## config.mk

```make
export PLATFORM = asap7
export DESIGN_NAME = demux1x4_tdm
export DESIGN_NICKNAME = d
export VERILOG_FILES = /design/src/rtl/demux1x4_tdm.sv
export SDC_FILE = /design/constraint.sdc
export NUM_CORES = 1
export LEC_CHECK = 0
export ABC_AREA = 0
export BUFFER_PORTS_ARGS = -buffer_cell BUFx4_ASAP7_75t_R
export CAP_MARGIN = 25
export CORE_UTILIZATION = 23
export CORNER = WC
export CTS_CLUSTER_DIAMETER = 8
export DETAILED_ROUTE_END_ITERATION = 12
export GPL_ROUTABILITY_DRIVEN = 1
export PLACE_DENSITY = 0.54
export SYNTH_ARGS = -nofsm -noshare
export SYNTH_HDL_FRONTEND = slang
export SYNTH_SLANG_ARGS = --single-unit
```

## constraint.sdc

```tcl
# times in ps, capacitances in fF
create_clock -name clk -period 390 [get_ports clk]
set_input_delay 78 -clock clk [delete_from_list [all_inputs] [get_ports clk]]
set_output_delay 78 -clock clk [all_outputs]
set_load 5 [all_outputs]
```

## src/rtl/demux1x4_tdm.sv

```systemverilog
// rtl/demux1x4_tdm.sv - 1:4 time-division demultiplexer with sync framing
//
// Purpose:
//   Splits one serial sample stream into four registered channel outputs.
//   A sync marker on a valid sample identifies the channel-0 sample and starts
//   a frame. A slot counter then steps through channels 0..3 and wraps.
//   Each channel output holds its value until its slot is written again.
//   Per-channel strobes pulse on every write. frame_valid pulses when slot 3
//   completes a frame. frame_err pulses when a sync arrives mid-frame.
//
// Ports:
//   clk          in   1      rising-edge clock
//   rst          in   1      asynchronous, active-high reset
//   din          in   WIDTH  serial sample
//   din_valid    in   1      din carries a sample this cycle
//   sync         in   1      marks din as the channel-0 sample (only with din_valid)
//   o0..o3       out  WIDTH  registered channel outputs, slot 0..3
//   strobe       out  4      one-hot pulse, bit n high the cycle o<n> is (re)loaded
//   frame_valid  out  1      1-cycle pulse when slot 3 is written
//   frame_err    out  1      1-cycle pulse when sync arrives while slot != 0 (locked)
//   locked       out  1      high while in the LOCKED state
//   slot         out  2      slot the next accepted sample will be written to

module demux1x4_tdm #(
   parameter int unsigned           WIDTH     = 1,
   parameter logic [WIDTH-1:0]      RESET_VAL = '0
) (
   input  logic             clk,
   input  logic             rst,
   input  logic [WIDTH-1:0] din,
   input  logic             din_valid,
   input  logic             sync,
   output logic [WIDTH-1:0] o0,
   output logic [WIDTH-1:0] o1,
   output logic [WIDTH-1:0] o2,
   output logic [WIDTH-1:0] o3,
   output logic [3:0]       strobe,
   output logic             frame_valid,
   output logic             frame_err,
   output logic             locked,
   output logic [1:0]       slot
);

   typedef enum logic {
      HUNT   = 1'b0,
      LOCKED = 1'b1
   } state_t;

   state_t           state_q;
   logic [WIDTH-1:0] o0_q, o1_q, o2_q, o3_q;
   logic [3:0]       strobe_q;
   logic             frame_valid_q;
   logic             frame_err_q;
   logic [1:0]       slot_q;
   logic [1:0]       slot_d;

   // Two-bit counter: slot 3 wraps naturally to 0 for free-running frames.
   assign slot_d = slot_q + 2'd1;

   always_ff @(posedge clk or posedge rst) begin
      if (rst) begin
         state_q       <= HUNT;
         o0_q          <= RESET_VAL;
         o1_q          <= RESET_VAL;
         o2_q          <= RESET_VAL;
         o3_q          <= RESET_VAL;
         strobe_q      <= 4'b0000;
         frame_valid_q <= 1'b0;
         frame_err_q   <= 1'b0;
         slot_q        <= 2'd0;
      end else begin
         // Event outputs are single-cycle pulses; default them low.
         strobe_q      <= 4'b0000;
         frame_valid_q <= 1'b0;
         frame_err_q   <= 1'b0;

         if (din_valid) begin
            case (state_q)
               HUNT: begin
                  // Samples before the first sync cannot be placed in a slot.
                  if (sync) begin
                     o0_q     <= din;
                     strobe_q <= 4'b0001;
                     slot_q   <= 2'd1;
                     state_q  <= LOCKED;
                  end
               end

               LOCKED: begin
                  if (sync) begin
                     // Sync always restarts at slot 0. Arriving mid-frame
                     // abandons the partial frame: o1..o3 keep stale data.
                     o0_q        <= din;
                     strobe_q    <= 4'b0001;
                     slot_q      <= 2'd1;
                     frame_err_q <= (slot_q != 2'd0);
                  end else begin
                     case (slot_q)
                        2'd0:    o0_q <= din;
                        2'd1:    o1_q <= din;
                        2'd2:    o2_q <= din;
                        default: o3_q <= din;
                     endcase
                     strobe_q      <= 4'b0001 << slot_q;
                     slot_q        <= slot_d;
                     frame_valid_q <= (slot_q == 2'd3);
                  end
               end

               default: begin
                  state_q <= HUNT;
                  slot_q  <= 2'd0;
               end
            endcase
         end
      end
   end

   assign o0          = o0_q;
   assign o1          = o1_q;
   assign o2          = o2_q;
   assign o3          = o3_q;
   assign strobe      = strobe_q;
   assign frame_valid = frame_valid_q;
   assign frame_err   = frame_err_q;
   assign locked      = (state_q == LOCKED);
   assign slot        = slot_q;

endmodule
```

# Word level (Yosys, flattened, before mapping)
# Cells that the tools add are included.
# W data, S select, Z words.
[classes]
shifts = 1
n_reduce_logical = 8
mux = 19
bitwise = 3
add_sub_neg = 1
n_eq_ne = 5
[ops]
columns = ["operator", "count"]
rows = [
  ["$mux W1", 12],
  ["$reduce_and A4 Y1", 3],
  ["$mux W4", 2],
  ["$pmux W4 S2", 1],
  ["$eq A2 B2 Y1 const B", 2],
  ["$mux W2", 2],
  ["$pmux W2 S2", 1],
  ["$shl A1 B2 Y4 const A", 1],
  ["$ne A3 B2 Y1 const B", 1],
  ["$not A1 Y1", 3],
  ["$reduce_and A3 Y1", 1],
  ["$reduce_or A3 Y1", 1],
  ["$add A2 B1 Y2 const B", 1],
  ["$eq A2 B1 Y1 const B", 1],
  ["$logic_not A2 Y1", 1],
  ["$ne A2 B2 Y1 const B", 1],
  ["$pmux W1 S2", 1],
  ["$reduce_and A2 Y1", 1],
  ["$reduce_bool A2 Y1", 1],
]
[totals]
in_bits = 5
reg_bits = 13
out_inout_bits = 13
wordCells = 46

# Logic depth before layout (Yosys ltp)
# Gate-level depths: netlist (run 1).
[logic_depth]
ltp_word = 4
depth_mapped = 4
depth_no_buf = 4

# Worst setup path before layout (run 1)
# Ideal clock, no wire load.
[synth_path]
path_type = "register to register"
start = "reg slot_q[0] (netlist: slot[0])"
end = "reg o2_q (netlist: o2)"
setup_ps = 34.6
required_time_ps = 355.4
period_less_slack_ps = 299.6
t_arrival_ps = 264.9
slack_ps = 90.4
n_path_buf = 0
stages_incl_launch_ff = 5
cell_sequence = "DFFASRHQNx1 -> INVx4 -> OR5x1 -> INVx2 -> OA21x2"
[synth_via]
elab_chain_cells = 2
[synth_lines]
columns = ["item", "line_no", "rtl"]
rows = [
  ["start, declared", "54", "logic [1:0] slot_q;"],
  ["start signal, assigned", "105", "slot_q <= slot_d;"],
  ["$eq A2 B2 Y1", "98", "case (slot_q)"],
  ["$reduce_and A4 Y1 (no source line)", "-", ""],
  ["end signal, assigned", "101", "2'd2: o2_q <= din;"],
  ["end, declared", "50", "logic [WIDTH-1:0] o0_q, o1_q, o2_q, o3_q;"],
]
# No other way between the ends.
# A chain may end at the register's enable or synchronous reset.

# Worst setup path after layout (run 1)
[layout_path]
start = "reg state_q (netlist: locked)"
end = "out locked"
[layout_rtl]
columns = ["item", "line_no", "rtl"]
rows = [
  ["start, declared", "49", "state_t state_q;"],
  ["start signal, assigned", "62", "state_q <= HUNT;"],
  ["start signal, assigned", "85", "state_q <= LOCKED;"],
  ["start signal, assigned", "111", "state_q <= HUNT;"],
  ["end, declared", "40", "output logic locked,"],
]
# No word-level cell between the ends.

==> results.sh, run 1 <==
export IMPL_timing_rr_start="slot[0]"
export IMPL_synthCells=54
export IMPL_io_pins=18
export IMPL_fp_dieArea_sq_um=61.0
export IMPL_grt_pass1_wl_microns=195
export IMPL_finalMaxSlewViolations=0
export IMPL_cts_made_buffers=3
export IMPL_row_count=21
export IMPL_drcViolationCount=0
export IMPL_fillers=179
export IMPL_leakage_nw=116
export IMPL_end_kind="primary output"
export IMPL_htree_levels=1
export IMPL_hold_buffers=0
export IMPL_yosysSeqAreaShare_pct=58.5
export IMPL_period_needed_ps=357
export IMPL_switching_share_pct=33.8
export IMPL_start_util_pct=23.7
export IMPL_cpPeakStageDelay_ps=121
export IMPL_instances_no_fill=127
export IMPL_status="complete, no violations"
export IMPL_yosysTopAreaCellShare_pct=58.5
export IMPL_relSlewSlack_pct=52.7
export IMPL_placed_cells=123
export IMPL_gp_congestion=0.457
export IMPL_fin_nets=91
export IMPL_seq_area_sq_um=4.55
export IMPL_min_path_type="in -> reg"
export IMPL_path_clk_slew_ps=32
export IMPL_place_hpwl_microns=101
export IMPL_via_count=533
export IMPL_cts_resized_gates=0
export IMPL_synth_seq_cells=12
export IMPL_worstPathArrival_ps=279
export IMPL_io_buffers=17
export IMPL_worstHoldStart="din_valid"
export IMPL_yosys_top_cells_area="DFFASRHQNx1 (59%), OA21x2 (9.2%), INVx1 (6.8%)"
export IMPL_area_growth_pct=48.4
export IMPL_avgViaCountPerCell=4.20
export IMPL_ant_nets=0
export IMPL_clockBufferDepth=2
export IMPL_ys_warn_count=1
export IMPL_pwr_density_cell_nw_per_um2=7850
export IMPL_seq_power_share_pct=37.2
export IMPL_fp_dieH_microns=7.81
export IMPL_start_kind="flop"
export IMPL_finalSetupViolations=0
export IMPL_holdWs_ps=56.2
export IMPL_clockRootBuffer="BUFx2"
export IMPL_power_switching_uw=30.6
export IMPL_overflow=0
export IMPL_setup_tns_ps=0
export IMPL_cp_max_fo=7
export IMPL_cp_required_ps=312
export IMPL_synth_largest_area_cell="DFFASRHQNx1"
export IMPL_wire_per_inst_microns=0.937
export IMPL_layout_setup_ws_ps=33.0
export IMPL_drt_pre_antenna_iters=2
export IMPL_grt_max_degree=13
export IMPL_synth_cell_type_count=17
export IMPL_die_w_microns=7.81
export IMPL_cts_setup_buffers=0
export IMPL_diodes=0
export IMPL_core_area_sq_um=32.8
export IMPL_avgSynthCellArea_sq_um=0.144
export IMPL_first_global_vias=475
export IMPL_pre_cts_ws_ps=91.1
export IMPL_power_uw=90.5
export IMPL_clkLatencyLatePin_ps=59
export IMPL_multiInputGateArea_sq_um=2.16
export IMPL_drt_iter0_drc=2
export IMPL_p_clk_share_pct=23.8
export IMPL_synth_area_sq_um=7.77
export IMPL_cts_tree="built"
export IMPL_crit_slowest_cell="DFFASRHQNx1"
export IMPL_worst_pin_slew_ps=151
export IMPL_power_internal_uw=59.8
export IMPL_max_freq_ghz=2.80
export IMPL_finalHoldViolCount=0
export IMPL_cts_sinks=12
export IMPL_skew_ps=3.57
export IMPL_crit_type="reg -> out"
export IMPL_crit_chain="INVx1 > BUFx4"
export IMPL_drt_total_wl_microns=119
export IMPL_period_share_pct=91.5
export IMPL_grt_use_total_pct=2.65
export IMPL_critPathLaunch="locked"
export IMPL_vdd_drop_max_mv=4.16
export IMPL_combPwrFrac_pct=39.0
export IMPL_rsz0062_at_grt="false"
export IMPL_drive_above_1_share_pct=45.9
export IMPL_max_cap_violations=0
-- cells in the mapped netlist --
| cell | instances |
|---|---|
| OR4x1 | 1 |
| INVx1 | 12 |
| INVx2 | 2 |
| BUFx2 | 1 |
| NOR2x1 | 1 |
| INVx3 | 3 |
| OA21x2 | 7 |
| OR3x1 | 1 |
| AND4x1 | 1 |
| INVx4 | 1 |
| TIEHIx1 | 1 |
| NAND2x1 | 1 |
| AO21x2 | 1 |
| OR2x2 | 4 |
| AO21x1 | 2 |
| OR5x1 | 3 |
| DFFASRHQNx1 | 12 |
-- sequential cells by signal, summed over array words and instances (netlist names) --
name	cells
frame_err	1
frame_valid	1
locked	1
o0	1
o1	1
o2	1
o3	1
slot	2
strobe	3
-- per-stage QoR --
step / area, sq um / utilization, %
floorplan: 8.25 / -
global placement: 11.1 / 34.0
detailed placement: 11.1 / 34.0
CTS: 11.5 / 35.2
global route: 11.5 / 35.2
finish: 11.5 / 35.2
-- cell families after synthesis --
| logic type | share of synthesized area (%) |
|---|---|
| other | 0.563 |
| DFF | 58.5 |
| AOI/OAI and AO/OA | 12.8 |
| and+or+nand+nor | 15.0 |
| buffers and inverters | 13.1 |
-- final timing paths --
| path | depth (start not counted) | slack [ps] | end |
|---|---|---|---|
| worst max-delay path | 2 | 33 | locked |
| worst min-delay path | 2 | 56 | frame_err |
| worst max register to register | 4 | 90 | o0 |
| worst min register to register | 2 | 104 | o3 |
| max in group asynchronous | 2 | 292 | frame_err |
| min in group asynchronous | 2 | 62 | frame_valid |
-- layer usage --
| layer | share of wire [%] | vias to the layer above | GRT usage [%] | wire length [microns] |
|---|---|---|---|---|
| M7 | 0 | - | 0 | 0 |
| M6 | 0 | 0 | 0 | 0 |
| M5 | 2.5 | 0 | 0.504 | 3 |
| M4 | 16 | 8 | 3.06 | 19 |
| M3 | 43 | 27 | 4.71 | 51 |
| M2 | 38 | 283 | 4.94 | 45 |
| M1 | - | 215 | - | - |
-- layout make-up --
| cell class | instances | area share (%) |
|---|---|---|
| sequential | 12 | 39.4 |
| multi-input combinational | 22 | 18.7 |
| tap | 42 | 10.6 |
| timing repair buffer | 17 | 15.0 |
| tie | 12 | 4.55 |
| clock buffer | 4 | 3.41 |
| inverter | 18 | 8.22 |
-- cells in the final DEF, fill, tap and decap left out, drive strengths merged --
cell and n:
AND4 1, AO21 3, BUF 21, DFFASRHQN 12, INV 18, NAND2 1
NOR2 1, OA21 7, OR2 4, OR3 1, OR4 1, OR5 3
TIEHI 12
-- power by group through the flow --
stage | registers, mW | logic [mW] | clock network [mW]
global placement | 0.0342 | 0.0355 | 0
detailed placement | 0.0343 | 0.0357 | 0
CTS | 0.0336 | 0.0357 | 0.0221
floorplan | 0.0340 | 0.0236 | 0
global route | 0.0338 | 0.0368 | 0.0231
finish | 0.0336 | 0.0353 | 0.0216
-- worst max-delay path, delay by kind of cell, from the launching register on --
family / cells / cell delay, ps
flops: 1 / 121
buf+inv: 2 / 98
Power figures use the tool's default switching activity.
==> inputs of run 2 (changes only) <==
Settings changed: BUFFER_PORTS_ARGS -buffer_cell BUFx4_ASAP7_75t_R to unset, DONT_BUFFER_PORTS set to 1, PLACE_DENSITY 0.54 to 0.5.
==> run 2 against run 1 <==
  * Via count decreased by 8.8%
  * Final cell count decreased by 13%
  * Highest routed layer unchanged
  * Critical path type unchanged
  * Sequential power about the same
==> results.sh, run 2 (synthesis gave the netlist of run 1 again) <==
export IMPL_power_internal_uw=51.1
export IMPL_period_share_pct=92.4
export IMPL_skew_ps=4.75
export IMPL_min_path_type="in -> reg"
export IMPL_setup_tns_ps=0
export IMPL_drt_total_wl_microns=130
export IMPL_hold_buffers=0
export IMPL_switching_share_pct=36.3
export IMPL_die_w_microns=7.81
export IMPL_finalHoldViolCount=0
export IMPL_avgViaCountPerCell=4.38
export IMPL_fp_dieH_microns=7.81
export IMPL_seq_power_share_pct=41.7
export IMPL_rsz0062_at_grt="false"
export IMPL_worst_pin_slew_ps=155
export IMPL_io_buffers=0
export IMPL_clockBufferDepth=2
export IMPL_first_global_vias=427
export IMPL_clkLatencyLatePin_ps=60
export IMPL_holdWs_ps=8.11
export IMPL_cts_resized_gates=0
export IMPL_row_count=21
export IMPL_crit_type="reg -> out"
export IMPL_drcViolationCount=0
export IMPL_cts_tree="built"
export IMPL_gp_congestion=0.457
export IMPL_relSlewSlack_pct=51.6
export IMPL_diodes=0
export IMPL_grt_use_total_pct=2.90
export IMPL_fillers=172
export IMPL_cp_max_fo=7
export IMPL_via_count=486
export IMPL_drive_above_1_share_pct=33.3
export IMPL_place_hpwl_microns=104
export IMPL_vdd_drop_max_mv=3.33
export IMPL_grt_pass1_wl_microns=206
export IMPL_power_switching_uw=29.2
export IMPL_combPwrFrac_pct=30.8
export IMPL_p_clk_share_pct=27.5
export IMPL_drt_iter0_drc=0
export IMPL_end_kind="primary output"
export IMPL_path_clk_slew_ps=35
export IMPL_clockRootBuffer="BUFx2"
export IMPL_start_util_pct=23.7
export IMPL_finalSetupViolations=0
export IMPL_fin_nets=75
export IMPL_overflow=0
export IMPL_cts_setup_buffers=0
export IMPL_status="complete, no violations"
export IMPL_seq_area_sq_um=4.55
export IMPL_r2r_slack_ps=75
export IMPL_wire_per_inst_microns=1.17
export IMPL_largest_register_ffs=3
export IMPL_final_cell_mix="INVx1 (12), DFFASRHQNx1 (12), TIEHIx1 (12)"
export IMPL_wl_m2_microns=46
export IMPL_area_growth_pct=27.0
export IMPL_ant_nets=0
export IMPL_dr_wl_m3_microns=57
export IMPL_cts_made_buffers=3
export IMPL_max_cap_violations=0
export IMPL_drt_pre_antenna_iters=1
export IMPL_finalMaxSlewViolations=0
export IMPL_fp_dieArea_sq_um=61.0
export IMPL_period_needed_ps=360
export IMPL_core_area_sq_um=32.8
export IMPL_htree_levels=1
export IMPL_cp_required_ps=312
export IMPL_worstPathArrival_ps=282
export IMPL_multiInputGateArea_sq_um=2.16
export IMPL_max_freq_ghz=2.78
export IMPL_pwr_density_cell_nw_per_um2=8150
export IMPL_start_kind="flop"
export IMPL_io_pins=18
export IMPL_cts_sinks=12
export IMPL_wl_m4_microns=11
export IMPL_leakage_nw=78.0
export IMPL_grt_max_degree=13
==> run 2: per-layer routing <==
layer	track usage (%)	up-vias	share of wire, %
M7	0	-	0
M6	0	0	0
M5	2.23	0	11
M4	1.74	13	8.5
M3	5.41	31	44
M2	5.14	259	35
M1	-	183	-
==> run 2: critical path, stage by stage, from the launching register on <==
cell	delay (ps)
DFFASRHQNx1	123
INVx1	44
BUFx2	53
==> run 2: final cells by class <==
type	count	area share (%)
multi-input cells	22	21.9
tie cells	12	5.32
inverters	18	9.60
flip-flops and latches	12	46.1
clock buffers	4	3.99
repair buffers	1	0.739
well taps	42	12.4
==> run 2: power by group through the flow <==
| stage | Clock [mW] | Combinational (mW) | Sequential (mW) |
|---|---|---|---|
| finish | 0.0221 | 0.0248 | 0.0335 |
| detailed placement | 0 | 0.0251 | 0.0343 |
| CTS | 0.0225 | 0.0252 | 0.0336 |
| floorplan | 0 | 0.0236 | 0.0340 |
| global placement | 0 | 0.0251 | 0.0342 |
| global route | 0.0237 | 0.0260 | 0.0338 |
==> run 2: worst paths after layout <==
check / startpoint / endpoint / depth (start not counted)
max: locked / locked / 2
min: din_valid / frame_err / 1
max reg2reg: slot[0] / o2 / 4
min reg2reg: slot[1] / frame_err / 2
max in group asynchronous: rst / slot[0] / 1
min in group asynchronous: rst / o3 / 1
==> run 2: per-stage QoR <==
stage	cells	setup slack (ps)	cell area (sq um)	util, %	total power, mW
floorplan	65	90.4	8.25	-	0.0576
global placement	107	76.2	9.48	28.9	0.0593
detailed placement	107	76.5	9.48	28.9	0.0594
CTS	111	27.8	9.87	30.1	0.0813
global route	111	15.3	9.87	30.1	0.0836
finish	111	29.7	9.87	30.1	0.0805
==> inputs of run 3 (changes only) <==
Settings changed: RECOVER_POWER set to 50.
==> run 3 against run 2 <==
  * Critical path depth is the same
  * Die area unchanged
  * Worst setup slack lost 0.066 ps
  * Register-to-register slack worse by 13 ps
  * Global-route usage stayed put
  * Power fell by 0.45%
  * Sequential share of layout area rose by 0.14 points
  * Fmax hardly changed
  * Via count rose by 0.21%
  * Combinational power about the same
  * Utilization is 0.089 points lower
  * Clock skew grew 0.10 ps
  * Largest power group unchanged
  * Highest routed layer unchanged
==> results.sh, run 3 (synthesis gave the netlist of run 1 again) <==
export IMPL_status="complete, no violations"
export IMPL_final_common_cell="INVx1"
export IMPL_drive_above_1_share_pct=31.9
export IMPL_largest_register_ffs=3
export IMPL_final_cell_mix="INVx1 (13), DFFASRHQNx1 (12), TIEHIx1 (12)"
export IMPL_finalMaxSlewViolations=0
export IMPL_r2r_slack_ps=63
export IMPL_path_clk_slew_ps=35
export IMPL_place_hpwl_microns=104
export IMPL_fin_nets=75
export IMPL_area_growth_pct=26.6
export IMPL_min_path_type="in -> reg"
export IMPL_diodes=0
export IMPL_worstPathArrival_ps=282
export IMPL_clkLatencyLatePin_ps=60
export IMPL_drt_iter0_drc=0
export IMPL_cts_resized_gates=0
export IMPL_start_kind="flop"
export IMPL_max_cap_violations=0
export IMPL_drcViolationCount=0
export IMPL_htree_levels=1
export IMPL_core_area_sq_um=32.8
export IMPL_ant_nets=0
export IMPL_worstHoldStart="din_valid"
export IMPL_cp_max_fo=7
export IMPL_vdd_drop_max_mv=3.30
export IMPL_relSlewSlack_pct=51.6
export IMPL_rsz0062_at_grt="false"
export IMPL_finalHoldViolCount=0
export IMPL_worst_pin_slew_ps=155
export IMPL_via_count=487
export IMPL_period_share_pct=92.4
export IMPL_min_path_cells=1
export IMPL_leakage_nw=76.9
export IMPL_hold_buffers=0
export IMPL_start_util_pct=23.7
export IMPL_first_global_vias=427
export IMPL_grt_use_total_pct=2.90
export IMPL_overflow=0
export IMPL_skew_ps=4.85
export IMPL_wire_per_inst_microns=1.16
export IMPL_min_to="frame_err"
export IMPL_cts_sinks=12
export IMPL_row_count=21
export IMPL_finalSetupViolations=0
export IMPL_max_freq_ghz=2.78
export IMPL_fp_dieH_microns=7.81
export IMPL_avgViaCountPerCell=4.39
export IMPL_io_buffers=0
export IMPL_clockRootBuffer="BUFx2"
export IMPL_fp_dieArea_sq_um=61.0
export IMPL_gp_congestion=0.457
export IMPL_timing_rr_end="o1"
export IMPL_r2r_cells=4
export IMPL_period_needed_ps=360
export IMPL_cp_required_ps=312
export IMPL_grt_pass1_wl_microns=206
export IMPL_final_util_pct=30.0
export IMPL_fillers=172
export IMPL_timing_rr_start="slot[1]"
export IMPL_cts_tree="built"
export IMPL_crit_type="reg -> out"
export IMPL_setup_tns_ps=0
export IMPL_io_pins=18
export IMPL_cts_made_buffers=3
export IMPL_clockBufferDepth=2
export IMPL_end_kind="primary output"
export IMPL_drt_total_wl_microns=129
export IMPL_cts_setup_buffers=0
export IMPL_die_w_microns=7.81
export IMPL_grt_max_degree=13
export IMPL_pwr_density_cell_nw_per_um2=8140
export IMPL_drt_pre_antenna_iters=1
[run 3: cell count changes in the layout (fill, tap and decap cells not counted)]
cell / delta
INVx1: +1
INVx3: -1
[run 3: metal layers]
layer | global-route usage, % | up-vias | routed length (microns)
M5 | 2.23 | 0 | 14
M2 | 5.14 | 261 | 46
M7 | 0 | - | 0
M1 | - | 183 | -
M4 | 1.74 | 12 | 11
M6 | 0 | 0 | 0
M3 | 5.41 | 31 | 57
[run 3: report_power, final]
| group | total (mW) | internal (mW) | leakage, nW | switching, mW |
|---|---|---|---|---|
| Combinational | 0.0247 | 0.00733 | 42.3 | 0.0173 |
| Clock | 0.0221 | 0.0128 | 6.13 | 0.00924 |
| Sequential | 0.0333 | 0.0309 | 28.4 | 0.00247 |
| Total | 0.0801 | 0.0510 | 76.9 | 0.0290 |
[run 3: per-stage QoR]
stage	total power, mW	hold slack (ps)	cell area [sq um]	instances	setup slack (ps)
floorplan	0.0576	79.1	8.25	65	90.4
global placement	0.0593	80.1	9.48	107	76.2
detailed placement	0.0594	80.1	9.48	107	76.5
CTS	0.0813	7.69	9.87	111	27.8
global route	0.0832	2.81	9.84	111	15.3
finish	0.0801	8.11	9.84	111	29.7
[run 3: worst max path at each step]
stage	cells past startpoint	slack (ps)	endpoint	startpoint
after floorplan	4	90	o2	slot[0]
after global placement	4	76	o2	slot[0]
after detailed placement	4	77	o2	slot[0]
after CTS	2	28	locked	locked
after global routing	2	15	locked	locked
final	2	30	locked	locked
[run 3: layout make-up]
cell class	instances	area [sq um]	share of cell area, %
Tie cell	12	0.525	5.33
Inverter	18	0.919	9.33
Multi-Input combinational cell	22	2.16	21.9
Timing Repair Buffer	1	0.0729	0.741
Tap cell	42	1.22	12.4
Sequential cell	12	4.55	46.2
Clock buffer	4	0.394	4.00
[run 3: critical path, stage by stage, from the launching register on]
cell,delay [ps]
DFFASRHQNx1,123
INVx1,44
BUFx2,53
